$ cat src/rtl/hazard_controller_pkg.sv
// Shared definitions for the hazard controller and the forwarding unit:
// controller states, NOP encoding, register-index width and forwarding selects.
package hazard_controller_pkg;

  localparam int REG_W = 4;

  localparam logic [31:0] NOP_INSTR = 32'h0000_0000;

  typedef enum logic [1:0] {
    RUN      = 2'd0,
    FLUSH    = 2'd1,
    MEM_WAIT = 2'd2
  } state_e;

  typedef enum logic [1:0] {
    SEL_NONE    = 2'b00,
    SEL_EXE_MEM = 2'b01,
    SEL_MEM_WB  = 2'b10
  } sel_risk_e;

endpackage

$ cat src/rtl/hazard_controller_hazard_detect.sv
// Combinational load-use comparator: a load in execute whose destination
// is read by the instruction in decode. Shared with the forwarding unit.
module hazard_detect #(
  parameter int REG_W = hazard_controller_pkg::REG_W
) (
  input  logic [REG_W-1:0] Ra_F_Reg,
  input  logic [REG_W-1:0] Rb_F_Reg,
  input  logic             RE_A_F_Reg,
  input  logic             RE_B_F_Reg,
  input  logic [REG_W-1:0] Robj_Reg_Exe,
  input  logic             mem_RE_Reg_Exe,
  output logic             load_use
);

  assign load_use = mem_RE_Reg_Exe &&
                    ((Ra_F_Reg == Robj_Reg_Exe && RE_A_F_Reg) ||
                     (Rb_F_Reg == Robj_Reg_Exe && RE_B_F_Reg));

endmodule

$ cat src/rtl/hazard_controller.sv
// Pipeline sequencing controller: load-use stalls, branch flushes, memory waits.
// Optional performance counters are enabled with `define HAZARD_PERF_CNT_EN.
module hazard_controller
  import hazard_controller_pkg::*;
#(
  parameter int REG_W        = hazard_controller_pkg::REG_W,
  parameter int FLUSH_CYCLES = 2,
  parameter int MEM_TIMEOUT  = 15,
  parameter int CNT_W        = 16
) (
  input  logic             clk,
  input  logic             rst,
  input  logic [REG_W-1:0] Ra_F_Reg,
  input  logic [REG_W-1:0] Rb_F_Reg,
  input  logic             RE_A_F_Reg,
  input  logic             RE_B_F_Reg,
  input  logic [REG_W-1:0] Robj_Reg_Exe,
  input  logic             mem_RE_Reg_Exe,
  input  logic             branch_taken_Exe,
  input  logic             mem_req,
  input  logic             mem_ready,
  output logic             stall_F,
  output logic             stall_D,
  output logic             stall_E,
  output logic             stall_M,
  output logic             bubble_E,
  output logic             bubble_WB,
  output logic             flush_F,
  output logic             mem_timeout,
  output logic [1:0]       state_o
`ifdef HAZARD_PERF_CNT_EN
  ,
  output logic [CNT_W-1:0] load_stall_cnt,
  output logic [CNT_W-1:0] flush_cnt_total,
  output logic [CNT_W-1:0] mem_wait_cnt
`endif
);

  if (FLUSH_CYCLES < 1 || FLUSH_CYCLES > 7 || MEM_TIMEOUT < 1 || MEM_TIMEOUT > 255 || CNT_W < 1)
  begin : g_param_check
    $error("hazard_controller: parameter out of range");
  end

  localparam logic [2:0] FLUSH_LEN   = 3'(FLUSH_CYCLES);
  localparam logic [7:0] TIMEOUT_CNT = 8'(MEM_TIMEOUT);

  state_e     state_q, state_d;
  logic [2:0] flush_cnt_q, flush_cnt_d;
  logic [2:0] saved_q, saved_d;
  logic [7:0] wait_cnt_q, wait_cnt_d;
  logic       set_timeout;
  logic       load_use, mem_miss;

  hazard_detect #(.REG_W(REG_W)) u_detect (
    .Ra_F_Reg       (Ra_F_Reg),
    .Rb_F_Reg       (Rb_F_Reg),
    .RE_A_F_Reg     (RE_A_F_Reg),
    .RE_B_F_Reg     (RE_B_F_Reg),
    .Robj_Reg_Exe   (Robj_Reg_Exe),
    .mem_RE_Reg_Exe (mem_RE_Reg_Exe),
    .load_use       (load_use)
  );

  assign mem_miss = mem_req && !mem_ready;
  assign state_o  = state_q;

  always_comb begin
    // NOTE: every signal written here gets a default first so no path can infer a latch.
    state_d     = state_q;
    flush_cnt_d = flush_cnt_q;
    saved_d     = saved_q;
    wait_cnt_d  = wait_cnt_q;
    set_timeout = 1'b0;
    {stall_F, stall_D, stall_E, stall_M, bubble_E, bubble_WB, flush_F} = '0;
    // Strobes are held low throughout reset, even with live pipeline inputs.
    if (!rst) begin
      case (state_q)
        RUN: begin
          if (mem_miss) begin
            {stall_F, stall_D, stall_E, stall_M, bubble_WB} = '1;
            state_d    = MEM_WAIT;
            wait_cnt_d = 8'd1;
            saved_d    = branch_taken_Exe ? FLUSH_LEN : 3'd0;
          end else if (branch_taken_Exe) begin
            flush_F  = 1'b1;
            bubble_E = 1'b1;
            if (FLUSH_LEN > 3'd1) begin
              state_d     = FLUSH;
              flush_cnt_d = FLUSH_LEN - 3'd1;
            end
          end else if (load_use) begin
            stall_F  = 1'b1;
            stall_D  = 1'b1;
            bubble_E = 1'b1;
          end
        end
        FLUSH: begin
          if (mem_miss) begin
            {stall_F, stall_D, stall_E, stall_M} = '1;
            state_d     = MEM_WAIT;
            wait_cnt_d  = 8'd1;
            saved_d     = flush_cnt_q;
            flush_cnt_d = 3'd0;
          end else begin
            flush_F = 1'b1;
            if (flush_cnt_q <= 3'd1) begin
              state_d     = RUN;
              flush_cnt_d = 3'd0;
            end else begin
              flush_cnt_d = flush_cnt_q - 3'd1;
            end
          end
        end
        MEM_WAIT: begin
          if (mem_miss && wait_cnt_q < TIMEOUT_CNT) begin
            {stall_F, stall_D, stall_E, stall_M, bubble_WB} = '1;
            wait_cnt_d = (wait_cnt_q == 8'hFF) ? wait_cnt_q : wait_cnt_q + 8'd1;
          end else begin
            set_timeout = mem_miss;
            wait_cnt_d  = 8'd0;
            saved_d     = 3'd0;
            if (saved_q != 3'd0) begin
              state_d     = FLUSH;
              flush_cnt_d = saved_q;
            end else begin
              state_d = RUN;
            end
          end
        end
        default: begin
          state_d     = RUN;
          flush_cnt_d = 3'd0;
          saved_d     = 3'd0;
          wait_cnt_d  = 8'd0;
        end
      endcase
    end
  end

  always_ff @(posedge clk or posedge rst) begin
    if (rst) begin
      state_q     <= RUN;
      flush_cnt_q <= 3'd0;
      saved_q     <= 3'd0;
      wait_cnt_q  <= 8'd0;
      mem_timeout <= 1'b0;
    end else begin
      // NOTE: non-blocking assignments so every register samples pre-edge values.
      state_q     <= state_d;
      flush_cnt_q <= flush_cnt_d;
      saved_q     <= saved_d;
      wait_cnt_q  <= wait_cnt_d;
      mem_timeout <= mem_timeout | set_timeout;
    end
  end

`ifdef HAZARD_PERF_CNT_EN
  // Only the load-use case raises stall_D without stall_E.
  always_ff @(posedge clk or posedge rst) begin
    if (rst) begin
      load_stall_cnt  <= '0;
      flush_cnt_total <= '0;
      mem_wait_cnt    <= '0;
    end else begin
      if (stall_D && !stall_E && load_stall_cnt != '1)  load_stall_cnt  <= load_stall_cnt + 1'b1;
      if (flush_F && flush_cnt_total != '1)             flush_cnt_total <= flush_cnt_total + 1'b1;
      if (stall_M && mem_wait_cnt != '1)                mem_wait_cnt    <= mem_wait_cnt + 1'b1;
    end
  end
`endif

endmodule

$ cat config.mk
export PLATFORM = ihp-sg13g2
export DESIGN_NAME = hazard_controller
export DESIGN_NICKNAME = d
export VERILOG_FILES = /design/src/rtl/hazard_controller_pkg.sv /design/src/rtl/hazard_controller_hazard_detect.sv /design/src/rtl/hazard_controller.sv
export SDC_FILE = /design/constraint.sdc
export NUM_CORES = 1
export LEC_CHECK = 0
export ABC_AREA = 1
export BUFFER_PORTS_ARGS = -buffer_cell sg13g2_buf_2
export CAP_MARGIN = 20
export CORE_MARGIN = 25
export CORE_UTILIZATION = 30
export DETAILED_ROUTE_END_ITERATION = 7
export RECOVER_POWER = 50
export REMOVE_ABC_BUFFERS = 1
export SKIP_LAST_GASP = 1
export SYNTH_ARGS = -nofsm -noshare
export SYNTH_HDL_FRONTEND = slang
export SYNTH_SLANG_ARGS = --single-unit
export TNS_END_PERCENT = 50
$ cat constraint.sdc
create_clock -name clk -period 0.9 [get_ports clk]
set_input_delay 0.09 -clock clk [delete_from_list [all_inputs] [get_ports clk]]
set_output_delay 0.09 -clock clk [all_outputs]
set_load 0.05 [all_outputs]
# After elaboration in Yosys (flattened, before gate mapping)
# Cells that the tools add are included.
# word_totals
ff_bits,17
out_inout_bits,10
# op_classes
add_sub_neg,2
n_lt_le_gt_ge,2
eq_ne,15
n_mux,46
n_bitwise,2
reduce_logical,14
# op_table
operator,n
two-way mux 3 bit,9
two-way mux 8 bit,3
two-way mux 1 bit,20
case mux 3 bit (3 select lines),2
case mux 8 bit (2 select lines),1
two-way mux 2 bit,6
"inequality test 2 bit, second input constant",6
"inequality test 3 bit, second input constant",3
"adder 8 x 1 -> 8 bit, second input constant",1
equality test 4 bit,2
"equality test 8 bit, second input constant",1
"< comparator 8 x 4 -> 1 bit, second input constant",1
AND reduction 4 bit,2
case mux 1 bit (2 select lines),3
case mux 2 bit (3 select lines),1
logical AND 1 bit,5
AND reduction 5 bit,1
"<= comparator 3 x 1 -> 1 bit, second input constant",1
case mux 1 bit (3 select lines),1
AND reduction 3 bit,1
nonzero test 3 bit,1
"subtractor 3 x 1 -> 3 bit, second input constant",1
"equality test 2 x 1 -> 1 bit, second input constant",1
"equality test 2 bit, second input constant",1
7 further kinds,7

# Logic depth before layout (Yosys ltp)
# Gate-level depths: netlist (run 1).
# logic_depth
ltp_word,9
mapped_depth,9

# By module
# Synthesis (run 1) repeated with hierarchy kept, for this count alone.
# hier_totals
hier_cells,142
area_unflattened_um2,1740.0
# by_module_without_submodules
mod,instances,cells_each,area_each_um2,seq_area_each_um2
hazard_controller,1,115,1491.4,636.9
hazard_detect,1,27,248.6,0.0

# Worst setup path before layout (run 1)
# No wires, ideal clock.
# synth_path
path_type,register -> output
start,reg state_q[1] (netlist: state_o[1])
end,out stall_F
t_arrival_ns,1.705
t_required_ns,0.810
slack_ns,-0.895
path_stages_with_launch,9
n_path_buf,1
cell_sequence,dfrbpq_1 > inv_8 > nor2_2 > nand2_1 > nor2_2 > inv_1 > a21oi_1 > nand2b_1 > buf_1
# synth_via
elab_chain_len,3
# synth_rtl
item,line,text
from (decl),hazard_controller.sv:47,"state_e state_q, state_d;"
from (signal assigned),hazard_controller.sv:149,state_q <= state_d;
"equality test 2 bit, or another cell as far along",-,
case mux 1 bit (3 select lines) *,-,
two-way mux 1 bit *,-,
to (decl),hazard_controller.sv:22,"output logic stall_F,"
# Mark *: on every way between the ends. The rest lies on a longest branch, timed or not.

# Final worst setup path (run 1)
# layout_path
start,reg state_q[1] (netlist: state_o[1])
end,out bubble_WB
# layout_via
elab_chain_len,3
# layout_rtl
item,line,text
equality test 2 bit or logical NOT 2 bit (tied branches),hazard_controller.sv:77,case (state_q)
case mux 1 bit (2 select lines) *,hazard_controller.sv:77,
two-way mux 1 bit *,hazard_controller.sv:76,if (!rst) begin
to (decl),hazard_controller.sv:27,"output logic bubble_WB,"
# Marked as above.

==> results of run 1 <==
[through the flow]
step                      std cells  instance area, um^2  hold WS [ns]  setup TNS [ns]
final                           223                 2590         0.222           -3.15
after global routing            223                 2590         0.234           -4.49
after CTS                       223                 2550         0.214           -2.83
after detailed placement        198                 2180         0.278           -1.19
after global placement          198                 2180         0.277          -0.773
after floorplan                 130                 1620         0.258           -5.58
[synthesized netlist by cell type, drive strengths merged]
master	count	share of area
a21oi	8	0.044
a22oi	1	0.0066
buf	2	0.0089
dfrbpq	13	0.39
inv	25	0.096
mux2	1	0.012
nand2	23	0.11
nand2b	2	0.011
nand3	8	0.044
nand4	2	0.013
nor2	20	0.096
nor2b	3	0.019
nor3	4	0.022
o21ai	15	0.083
xnor2	1	0.0089
xor2	4	0.036
[registers in the layout, indices dropped and copies added (netlist names)]
register / cells
wait_cnt_q: 4
flush_cnt_q: 3
saved_q: 3
state_o: 2
mem_timeout: 1
[logic make-up (layout without fill, tap and decap cells)]
group	after synthesis	in the layout	share of synthesized area
AO/OA/AOI/OAI	24	24	0.134
buffers and inverters	27	118	0.104
AND/OR/NAND/NOR	62	62	0.314
multiplexers	1	1	0.0122
flip-flops	13	13	0.390
XOR/XNOR	5	5	0.0444
[power by group]
group	switching [W]	internal, W
Sequential	0.000112	0.00111
Clock	0.000128	0.000126
Combinational	0.000847	0.000713
Total	0.00109	0.00195
[critical path, cell delays in order (launching register included)]
cell and delay [ns]:
sg13g2_dfrbpq_2 0.23, sg13g2_inv_8 0.03, sg13g2_nor2_2 0.06, sg13g2_nand2_2 0.07, sg13g2_nor2_2 0.10, sg13g2_buf_2 0.11
sg13g2_a21oi_2 0.05, sg13g2_nor2_2 0.09, sg13g2_buf_8 0.10
[per-layer routing]
| layer | wire length [um] | vias to the layer above |
|---|---|---|
| Metal3 | 2130 | 38 |
| Metal2 | 2170 | 476 |
| Metal1 | - | 608 |
| Metal4 | 191 | 0 |
| Metal5 | 0 | - |
[layout make-up]
| class | instances | area share |
|---|---|---|
| multi-input combinational | 92 | 0.349 |
| timing repair buffer | 89 | 0.321 |
| sequential | 13 | 0.248 |
| inverter | 25 | 0.0618 |
| clock buffer | 3 | 0.0168 |
| clock inverter | 1 | 0.00211 |
[final timing paths]
check | start | end | slack [ns] | depth (start not counted)
max | state_o[1] | bubble_WB | -0.21 | 8
min | rst | state_o[1] | 0.22 | 2
max reg2reg | state_o[1] | wait_cnt_q[0] | -0.21 | 11
min reg2reg | mem_timeout | mem_timeout | 0.29 | 1
max in group asynchronous | rst | saved_q[2] | 0.23 | 4
min in group clk | mem_ready | mem_timeout | 0.22 | 5
[what timing repair did]
action | 4_1_cts | 5_1_grt
setup endpoints to repair | 18 | 19
setup buffers | 22 | 2
pin swaps | 9 | 6
hold endpoints to repair | 0 | 0
hold buffers | 0 | 0
gates resized for setup | 31 | 12
==> key figures, run 1 <==
Cells and area
  – Post-synthesis to final-layout area growth: 58.3%
  – Count of nets after finishing: 244
  – Most common cell after layout, fill and taps aside: sg13g2_buf_1
  – Sequential cell area: 642 um^2
  – Antenna cells: 0
  – Layout cell share with drive strength beyond 1: 0.336
  – Utilization after layout: 0.493
  – Area used by multi-input combinational logic: 904 um^2
  – Commonest cells after routing, fill and taps aside: 51 x sg13g2_buf_1, 30 x sg13g2_buf_2, 21 x sg13g2_inv_1
  – Count of filler cells inserted in the layout: 344

Global route
  – Vias in the first global route: 1202
  – GRT Metal4 Usage: 0.00119
  – Fraction of Metal3 tracks used by global routing: 0.0684
  – Total congestion overflow: 0
  – Pin count of the biggest net entering global routing: 9
  – GRT Metal2 Usage: 0.0979
  – Overall Global Routing Usage: 0.0410
  – First-pass GRT wire length: 7260 um
  – Top Usage Layer GRT: Metal2
  – Initial antenna violation count: 0

Timing
  – Max-slew violations: 0
  – Worst-Margin Slew: 0.220 ns
  – Endpoints failing hold: 0
  – Post-route setup slack: -0.214 ns
  – Slew margin rel.: 0.912
  – Portion of the clock cycle consumed by the worst path in the final layout: 1.24
  – Setup Viol. Count Final: 19
  – Setup Skew: 0.00474 ns
  – Minimum clock period: 1.11 ns
  – Setup repair after global routing missed its margin: true
  – Max Freq: 898 MHz
  – Max-fanout violation count: 0

Routing
  – Count of routing violations after the opening detailed-route iteration: 82
  – Residual DRC: 0
  – Final antenna-violating net count: 0
  – Routed len/inst: 20.1 um
  – Total wire length: 4490 um
  – DR pass1 iterations: 6
  – Number of vias after detailed routing: 1122
  – Avg Vias per Cell: 5.03

CTS
  – CTS Buf Count: 3
  – Cell at the root of the clock tree: sg13g2_buf_4
  – Number of levels the H-tree was split into: 1
  – Maximum root-to-sink buffer count: 2
  – Clock latency on the worst-skew pair: 0.18 ns
  – CTS tree: done
  – Clock edge transition at the registers on the reported setup and hold paths: 0.05 ns
  – Total clock sinks: 13

Floorplanning
  – Placement Rows: 19
  – Placeable core area: 5240 um^2
  – Num tapcells: 0
  – Vertical die dimension: 124 um
  – Full die area: 15300 um^2
  – Number of primary I/O pins: 30
  – Horizontal extent of the die: 124 um
  – Initial standard-cell utilization of the core: 0.312

Pwr
  – Leakage power summed over all cells: 178 nW
  – Total power: 0.00304 W
  – Worst-case vdd ir drop: 6.03 mV
  – Power density over the cells: 1180 nW/um^2

Synth
  – Number of distinct library cells after synthesis: 22
  – Register bit count reported by yosys: 13
  – Syn Area/Cell: 12.4 um^2
  – Combined area of all synthesized cells: 1630 um^2
  – Cells after Synth: 132
  – Sequential area share after synthesis: 0.390
  – Warnings, synthesis: 1

Placed design
  – Number of buffers added on ports: 29
  – Detailed Place HPWL: 3330 um
  – Final RePlAce weighted congestion: 0.569
  – Worst slack at placement: -0.100 ns

Setup path
  – Path type of the worst setup path: flip-flop to output pin
  – Crit path required time: 0.81 ns
  – Kind of launch point of the worst setup path: flip-flop
  – Worst setup EP type: output pin
  – Critical path data arrival time: 1.02 ns
  – Highest net fanout along the worst path: 2

Run
  – Max-cap check violation count: 0

Hold path
  – Path category of the worst min-delay check: input port to async pin

Outcome
  – Outcome: finished, violations left
  – Violations in the final reports: negative setup slack
No activity file was read; power rests on OpenSTA's default activity.
==> run 2, diff against run 1 <==
Settings changed: SKIP_LAST_GASP 1 to unset.
Clock period 0.9 ns to 0.95 ns, I/O delays scaled along.
==> key figures, run 2 (synthesized netlist as in run 1, its figures left out) <==
Run
  – Max-cap check violation count: 0 (unchanged)

Timing
  – Setup Viol. Count Final: 18 (-1)
  – Max-slew violations: 0 (unchanged)
  – Slew margin rel.: 0.914 (+0.00155)
  – Portion of the clock cycle consumed by the worst path in the final layout: 1.20
  – Setup Skew: 0.00448 ns (-0.000264 ns)
  – Endpoints failing hold: 0 (unchanged)
  – WHS: 0.240 ns (+0.0184 ns)
  – Minimum clock period: 1.14 ns
  – Max Freq: 881 MHz
  – Setup repair after global routing missed its margin: true
  – Max-fanout violation count: 0 (unchanged)
  – Fin Setup TNS: -1.98 ns (+1.17 ns)
  – Post-route setup slack: -0.186 ns (+0.0283 ns)
  – Worst-Margin Slew: 0.216 ns (-0.00389 ns)

Global route
  – Total congestion overflow: 0 (unchanged)
  – Pin count of the biggest net entering global routing: 9 (unchanged)
  – Vias in the first global route: 1085 (-9.7%)
  – Initial antenna violation count: 0 (unchanged)
  – First-pass GRT wire length: 6680 um (-8.0%)
  – Overall Global Routing Usage: 0.0379 (-0.00312)

Routing
  – Final antenna-violating net count: 0 (unchanged)
  – Residual DRC: 0 (unchanged)
  – Count of routing violations after the opening detailed-route iteration: 65 (-21%)
  – Total wire length: 4390 um (-2.1%)
  – Routed len/inst: 20.6 um (+2.5%)
  – DR pass1 iterations: 4 (-2)
  – Number of vias after detailed routing: 1086 (-3.2%)
  – Avg Vias per Cell: 5.10 (+1.3%)
  – Routed length on Metal2: 2140 um (-1.2%)
  – Metal4 wire len: 97 um (-49%)
  – DR WL Metal3: 2150 um (+1.2%)

Placed design
  – Final RePlAce weighted congestion: 0.590 (+3.7%)
  – Detailed Place HPWL: 3230 um (-3.1%)
  – # placed instances: 192 (-3.0%)
  – Worst slack at placement: -0.0410 ns (+0.0593 ns)
  – Number of buffers added on ports: 29 (unchanged)

Cells and area
  – Most common cell after layout, fill and taps aside: sg13g2_buf_1
  – Post-synthesis to final-layout area growth: 55.0%
  – Count of nets after finishing: 234 (-4.1%)
  – Top reg by flops: wait_cnt_q
  – Largest registers: wait_cnt_q x4, flush_cnt_q x3, saved_q x3
  – Largest register FFs: 4 (unchanged)
  – Commonest cells after routing, fill and taps aside: 37 x sg13g2_buf_1, 32 x sg13g2_buf_2, 22 x sg13g2_inv_1
  – Post-route insts no fill: 213 (-4.5%)
  – Layout cell share with drive strength beyond 1: 0.357 (+0.0205)
  – Antenna cells: 0 (unchanged)

Floorplanning
  – Horizontal extent of the die: 124 um (unchanged)
  – Placeable core area: 5240 um^2 (unchanged)
  – Number of primary I/O pins: 30 (unchanged)
  – Placement Rows: 19 (unchanged)
  – Num tapcells: 0 (unchanged)
  – Initial standard-cell utilization of the core: 0.312 (unchanged)
  – Full die area: 15300 um^2 (unchanged)
  – Vertical die dimension: 124 um (unchanged)

Setup path
  – Path type of the worst setup path: flip-flop to output pin
  – Worst reg2reg startpoint: state_o[1]
  – Crit path required time: 0.85 ns (+0.04 ns)
  – Launching element of the worst setup path: state_o[1]
  – Highest net fanout along the worst path: 3 (+1)
  – Critical path data arrival time: 1.04 ns (+0.02 ns)
  – Worst setup EP type: output pin
  – Kind of launch point of the worst setup path: flip-flop

CTS
  – Clock latency on the worst-skew pair: 0.18 ns (about the same)
  – Number of hold buffers added after CTS: 0 (unchanged)
  – CTS tree: done
  – Cell at the root of the clock tree: sg13g2_buf_4
  – Total clock sinks: 13 (unchanged)
  – CTS Buf Count: 3 (unchanged)
  – Number of levels the H-tree was split into: 1 (unchanged)
  – Maximum root-to-sink buffer count: 2 (unchanged)
  – Clock edge transition at the registers on the reported setup and hold paths: 0.05 ns (about the same)

Hold path
  – Path category of the worst min-delay check: input port to flip-flop
  – Hold_sp: mem_ready

Pwr
  – Power density over the cells: 1140 nW/um^2 (-3.4%)
  – Gate power share: 0.509 (-0.004)
  – Switching power share of the total: 0.350 (-0.00745)
  – Worst-case vdd ir drop: 6.08 mV (+0.76%)
  – Leakage power summed over all cells: 183 nW (+2.7%)
  – P_sw: 0.00101 W (-7.4%)
  – Internal power of the cells: 0.00187 W (-4.3%)
  – Relative contribution of sequential cells to total power: 0.408 (+0.005)
  – Clock share of power: 0.083 (about the same)

Outcome
  – Outcome: finished, violations left
  – Violations in the final reports: negative setup slack
-- run 2: cell count changes in the layout (fill, tap and decap cells not counted), sizes merged --
cell and delta:
buf -10
-- run 2: layout make-up --
class | instances | area (um^2)
clock buffer | 3 | 43.5
clock inverter | 1 | 5.44
fill | 338 | 2710
inverter | 25 | 158
multi-input combinational | 92 | 894
sequential | 13 | 644
timing repair buffer | 79 | 786
-- run 2: per-layer routing --
layer / vias to the layer above / track usage / part of all wire
Metal1: 591 / - / -
Metal2: 471 / 0.0881 / 0.49
Metal3: 24 / 0.0659 / 0.49
Metal4: 0 / 0 / 0.022
Metal5: - / 0 / 0
-- run 2: worst max-delay path, cell delays in order, from the launching register on --
cell and delay, ns:
sg13g2_dfrbpq_2 0.22, sg13g2_buf_1 0.09, sg13g2_buf_8 0.08, sg13g2_nor2_2 0.06
sg13g2_inv_1 0.06, sg13g2_nor3_2 0.07, sg13g2_nand3_1 0.11, sg13g2_nand2b_2 0.07
sg13g2_buf_8 0.10
-- run 2: path summary, 6_finish.rpt --
kind	end	slack [ns]	depth (start not counted)
worst max-delay path	stall_F	-0.19	8
worst min-delay path	mem_timeout	0.24	5
worst max register to register	state_o[1]	-0.14	9
worst min register to register	mem_timeout	0.28	1
max in group asynchronous	saved_q[2]	0.45	3
min in group asynchronous	flush_cnt_q[2]	0.35	3
-- run 2: through the flow --
step | total power (W) | utilization | area (um^2)
after floorplan | 0.00181 | - | 1620
after CTS | 0.00270 | 0.467 | 2450
after global placement | 0.00223 | 0.406 | 2130
after detailed placement | 0.00223 | 0.406 | 2130
final | 0.00287 | 0.483 | 2530
after global routing | 0.00303 | 0.483 | 2530
-- run 2: what timing repair did --
action	in CTS	in global routing
setup buffers	20	7
gates resized for setup	26	19
endpoints found under the setup margin	17	19
pin swaps	13	11
-- run 2: power by group through the flow --
stage | Combinational [W] | Sequential, W | Clock, W
final | 0.00146 | 0.00117 | 0.000238
after CTS | 0.00129 | 0.00117 | 0.000242
after global placement | 0.00106 | 0.00116 | 0
after detailed placement | 0.00107 | 0.00116 | 0
after global routing | 0.00158 | 0.00119 | 0.000260
after floorplan | 0.000581 | 0.00123 | 0
==> run 3, diff against run 2 <==
Settings changed: ABC_AREA 1 to unset, RECOVER_POWER 50 to 25.
==> key figures, run 3 <==
Run
  – Max-cap check violation count: 0 (unchanged)

Timing
  – Setup repair after global routing missed its margin: true
  – Minimum clock period: 1.07 ns (-0.0703 ns)
  – Max-fanout violation count: 0 (unchanged)
  – Endpoints failing hold: 0 (unchanged)
  – Slew margin rel.: 0.933 (+0.0188)
  – Max Freq: 939 MHz (+6.6%)
  – Post-route setup slack: -0.115 ns (+0.0703 ns)
  – Portion of the clock cycle consumed by the worst path in the final layout: 1.12 (-0.0740)
  – Setup Skew: 0.00203 ns (-0.00245 ns)
  – Worst-Margin Slew: 0.169 ns (-0.0471 ns)
  – Setup Viol. Count Final: 12 (-6)
  – Max-slew violations: 0 (unchanged)

Setup path
  – Kind of launch point of the worst setup path: flip-flop
  – Launching element of the worst setup path: wait_cnt_q[1]
  – Worst setup EP type: flip-flop
  – Max stage delay on crit path: 0.19 ns (-0.03 ns)
  – Path type of the worst setup path: flip-flop to flip-flop
  – Critical path data arrival time: 1.13 ns (+0.09 ns)
  – Worst reg2reg startpoint: wait_cnt_q[1]
  – Cells traversed along the worst timing path: and4_2, buf_1, a21oi_2, o21ai_1, nand2_2, mux2_1
  – Critical-path cell with the highest stage delay: sg13g2_dfrbpq_1
  – Crit path required time: 1.01 ns (+0.16 ns)
  – Highest net fanout along the worst path: 3 (unchanged)

Routing
  – Count of routing violations after the opening detailed-route iteration: 53 (-18%)
  – Routed len/inst: 23.5 um (+14%)
  – Total wire length: 4140 um (-5.7%)
  – Number of vias after detailed routing: 973 (-10%)
  – Residual DRC: 0 (unchanged)
  – DR pass1 iterations: 4 (unchanged)
  – Avg Vias per Cell: 5.53 (+8.4%)
  – Final antenna-violating net count: 0 (unchanged)

Cells and area
  – Largest registers: wait_cnt_q x4, flush_cnt_q x3, saved_q x3
  – Final Cell Area: 2300 um^2 (-9.3%)
  – Count of filler cells inserted in the layout: 340 (+0.59%)
  – Commonest cells after routing, fill and taps aside: 29 x sg13g2_buf_2, 25 x sg13g2_buf_1, 12 x sg13g2_o21ai_1
  – Largest register FFs: 4 (unchanged)
  – Top reg by flops: wait_cnt_q
  – Sequential cell area: 640 um^2 (-0.56%)
  – Utilization after layout: 0.435 (-0.0479)
  – Post-synthesis to final-layout area growth: 39.9%
  – Antenna cells: 0 (unchanged)
  – Most common cell after layout, fill and taps aside: sg13g2_buf_2
  – Layout cell share with drive strength beyond 1: 0.324 (-0.0329)
  – Area used by multi-input combinational logic: 942 um^2 (+5.3%)
  – Count of nets after finishing: 197 (-16%)

CTS
  – Clock latency on the worst-skew pair: 0.17 ns (about the same)
  – Clock edge transition at the registers on the reported setup and hold paths: 0.05 ns (about the same)
  – CTS tree: done
  – Maximum root-to-sink buffer count: 2 (unchanged)
  – Cell at the root of the clock tree: sg13g2_buf_4
  – Number of levels the H-tree was split into: 1 (unchanged)
  – CTS Buf Count: 3 (unchanged)
  – Number of hold buffers added after CTS: 0 (unchanged)
  – Total clock sinks: 13 (unchanged)

Synth
  – Number of distinct library cells after synthesis: 29 (+32%)
  – Syn Area/Cell: 14.4 um^2 (+16%)
  – Sequential area share after synthesis: 0.388 (-0.00172)
  – Most used DFF post-synth: sg13g2_dfrbpq_1
  – Ranking of synthesized cells by area: sg13g2_dfrbpq_1 39%, sg13g2_o21ai_1 6.6%, sg13g2_a21o_1 4.6%, sg13g2_and2_1 4.4%, sg13g2_xor2_1 4.4%
  – Most used standard cell by instance count after synthesis: sg13g2_dfrbpq_1
  – Cells after Synth: 114 (-14%)
  – Area share of the largest cell type after synthesis: 0.388 (-0.00172)
  – Synth top cells by count: 13 x sg13g2_dfrbpq_1, 12 x sg13g2_o21ai_1, 9 x sg13g2_nor2_1
  – Combined area of all synthesized cells: 1640 um^2 (+0.44%)
  – Register bit count reported by yosys: 13 (unchanged)
  – Cell type with the highest aggregate area in the netlist: sg13g2_dfrbpq_1
  – Warnings, synthesis: 1 (unchanged)

Outcome
  – Outcome: finished, violations left
  – Violations in the final reports: negative setup slack

Global route
  – First-pass GRT wire length: 6190 um (-7.3%)
  – Pin count of the biggest net entering global routing: 9 (unchanged)
  – Vias in the first global route: 985 (-9.2%)
  – Overall Global Routing Usage: 0.0356 (-0.00232)
  – Total congestion overflow: 0 (unchanged)
  – Initial antenna violation count: 0 (unchanged)

Floorplanning
  – Initial standard-cell utilization of the core: 0.311 (-0.000661)
  – Num tapcells: 0 (unchanged)
  – Vertical die dimension: 124 um (+0.13%)
  – Placement Rows: 19 (unchanged)
  – Number of primary I/O pins: 30 (unchanged)
  – Horizontal extent of the die: 124 um (+0.13%)
  – Full die area: 15400 um^2 (+0.26%)
  – Placeable core area: 5270 um^2 (+0.66%)

Placed design
  – Cell area after placement: 2030 um^2 (-4.6%)
  – Final RePlAce weighted congestion: 0.540 (-8.5%)
  – Number of buffers added on ports: 29 (unchanged)
  – Detailed Place HPWL: 3410 um (+5.5%)
  – Worst slack at placement: -0.0718 ns (-0.0308 ns)

Hold path
  – Path category of the worst min-delay check: input port to flip-flop
  – Hold_sp: mem_ready

Pwr
  – Leakage power summed over all cells: 197 nW (+7.8%)
  – Worst-case vdd ir drop: 2.57 mV (-58%)
  – Power density over the cells: 690 nW/um^2 (-39%)
[run 3: cell count changes after synthesis, moves of 3 or more]
cell	previous run	this run
sg13g2_inv_1	22	8
sg13g2_nand2_1	20	7
sg13g2_and2_1	0	8
sg13g2_nor2_1	17	9
sg13g2_a21o_1	0	6
sg13g2_a21oi_1	8	5
sg13g2_mux2_1	0	3
sg13g2_nor2_2	3	0
sg13g2_nor4_1	0	3
sg13g2_o21ai_1	15	12
[run 3: final cells by class]
cell class	instances	area share
Multi-Input combinational cell	88	0.410
Sequential cell	13	0.279
Inverter	8	0.0190
Clock buffer	3	0.0190
Timing Repair Buffer	63	0.270
Clock inverter	1	0.00237
[run 3: cells by family (layout without fill, tap and decap cells)]
| family | after synthesis | after routing | synth area share |
|---|---|---|---|
| xor gates and xnor gates | 6 | 6 | 0.0531 |
| AOI/OAI and AO/OA | 27 | 27 | 0.171 |
| and+or+nand+nor | 52 | 52 | 0.300 |
| DFF | 13 | 13 | 0.388 |
| muxes | 3 | 3 | 0.0332 |
| buffers and inverters | 13 | 75 | 0.0542 |
[run 3: worst paths after layout]
| path | slack, ns | endpoint | cells after the start |
|---|---|---|---|
| max | -0.12 | flush_cnt_q[0] | 6 |
| min reg2reg | 0.29 | mem_timeout | 1 |
| max in group asynchronous | 0.35 | saved_q[2] | 4 |
| min | 0.17 | wait_cnt_q[1] | 4 |
| max reg2reg | -0.12 | flush_cnt_q[0] | 6 |
| min in group asynchronous | 0.43 | state_o[0] | 3 |
[run 3: per-stage QoR]
| step | cells | total power (W) | TNS, ns | hold slack, ns |
|---|---|---|---|---|
| after floorplan | 109 | 0.00112 | -2.74 | 0.228 |
| after global placement | 161 | 0.00127 | -0.0422 | 0.272 |
| after detailed placement | 161 | 0.00128 | -0.212 | 0.279 |
| after CTS | 172 | 0.00158 | -0.673 | 0.168 |
| after global routing | 176 | 0.00166 | -1.74 | 0.191 |
| final | 176 | 0.00158 | -0.948 | 0.171 |
[run 3: power breakdown]
| part | switching, W | internal [W] | total (W) |
|---|---|---|---|
| Sequential | 0.0000380 | 0.000844 | 0.000882 |
| Clock | 0.000122 | 0.000120 | 0.000242 |
| Combinational | 0.000246 | 0.000214 | 0.000460 |
| Total | 0.000406 | 0.00118 | 0.00158 |
[run 3: repair_timing]
action / in CTS / in global routing
gates resized for setup: 21 / 3
setup buffers: 7 / 4
pin swaps: 4 / 5
setup endpoints to repair: 15 / 17
[run 3: metal layers]
layer   track usage  vias up  routed length, um
Metal4      0.00179        2                126
Metal3       0.0512       26               1620
Metal1            -      527                  -
Metal5            0        -                  2
Metal2       0.0948      418               2390
[run 3: worst max-delay path: cells and delay by family (launching register included)]
kind | cells | cell delay, ns
flops | 1 | 0.19
mux | 1 | 0.14
compound gates | 2 | 0.22
simple gates | 2 | 0.30
buf+inv | 1 | 0.10
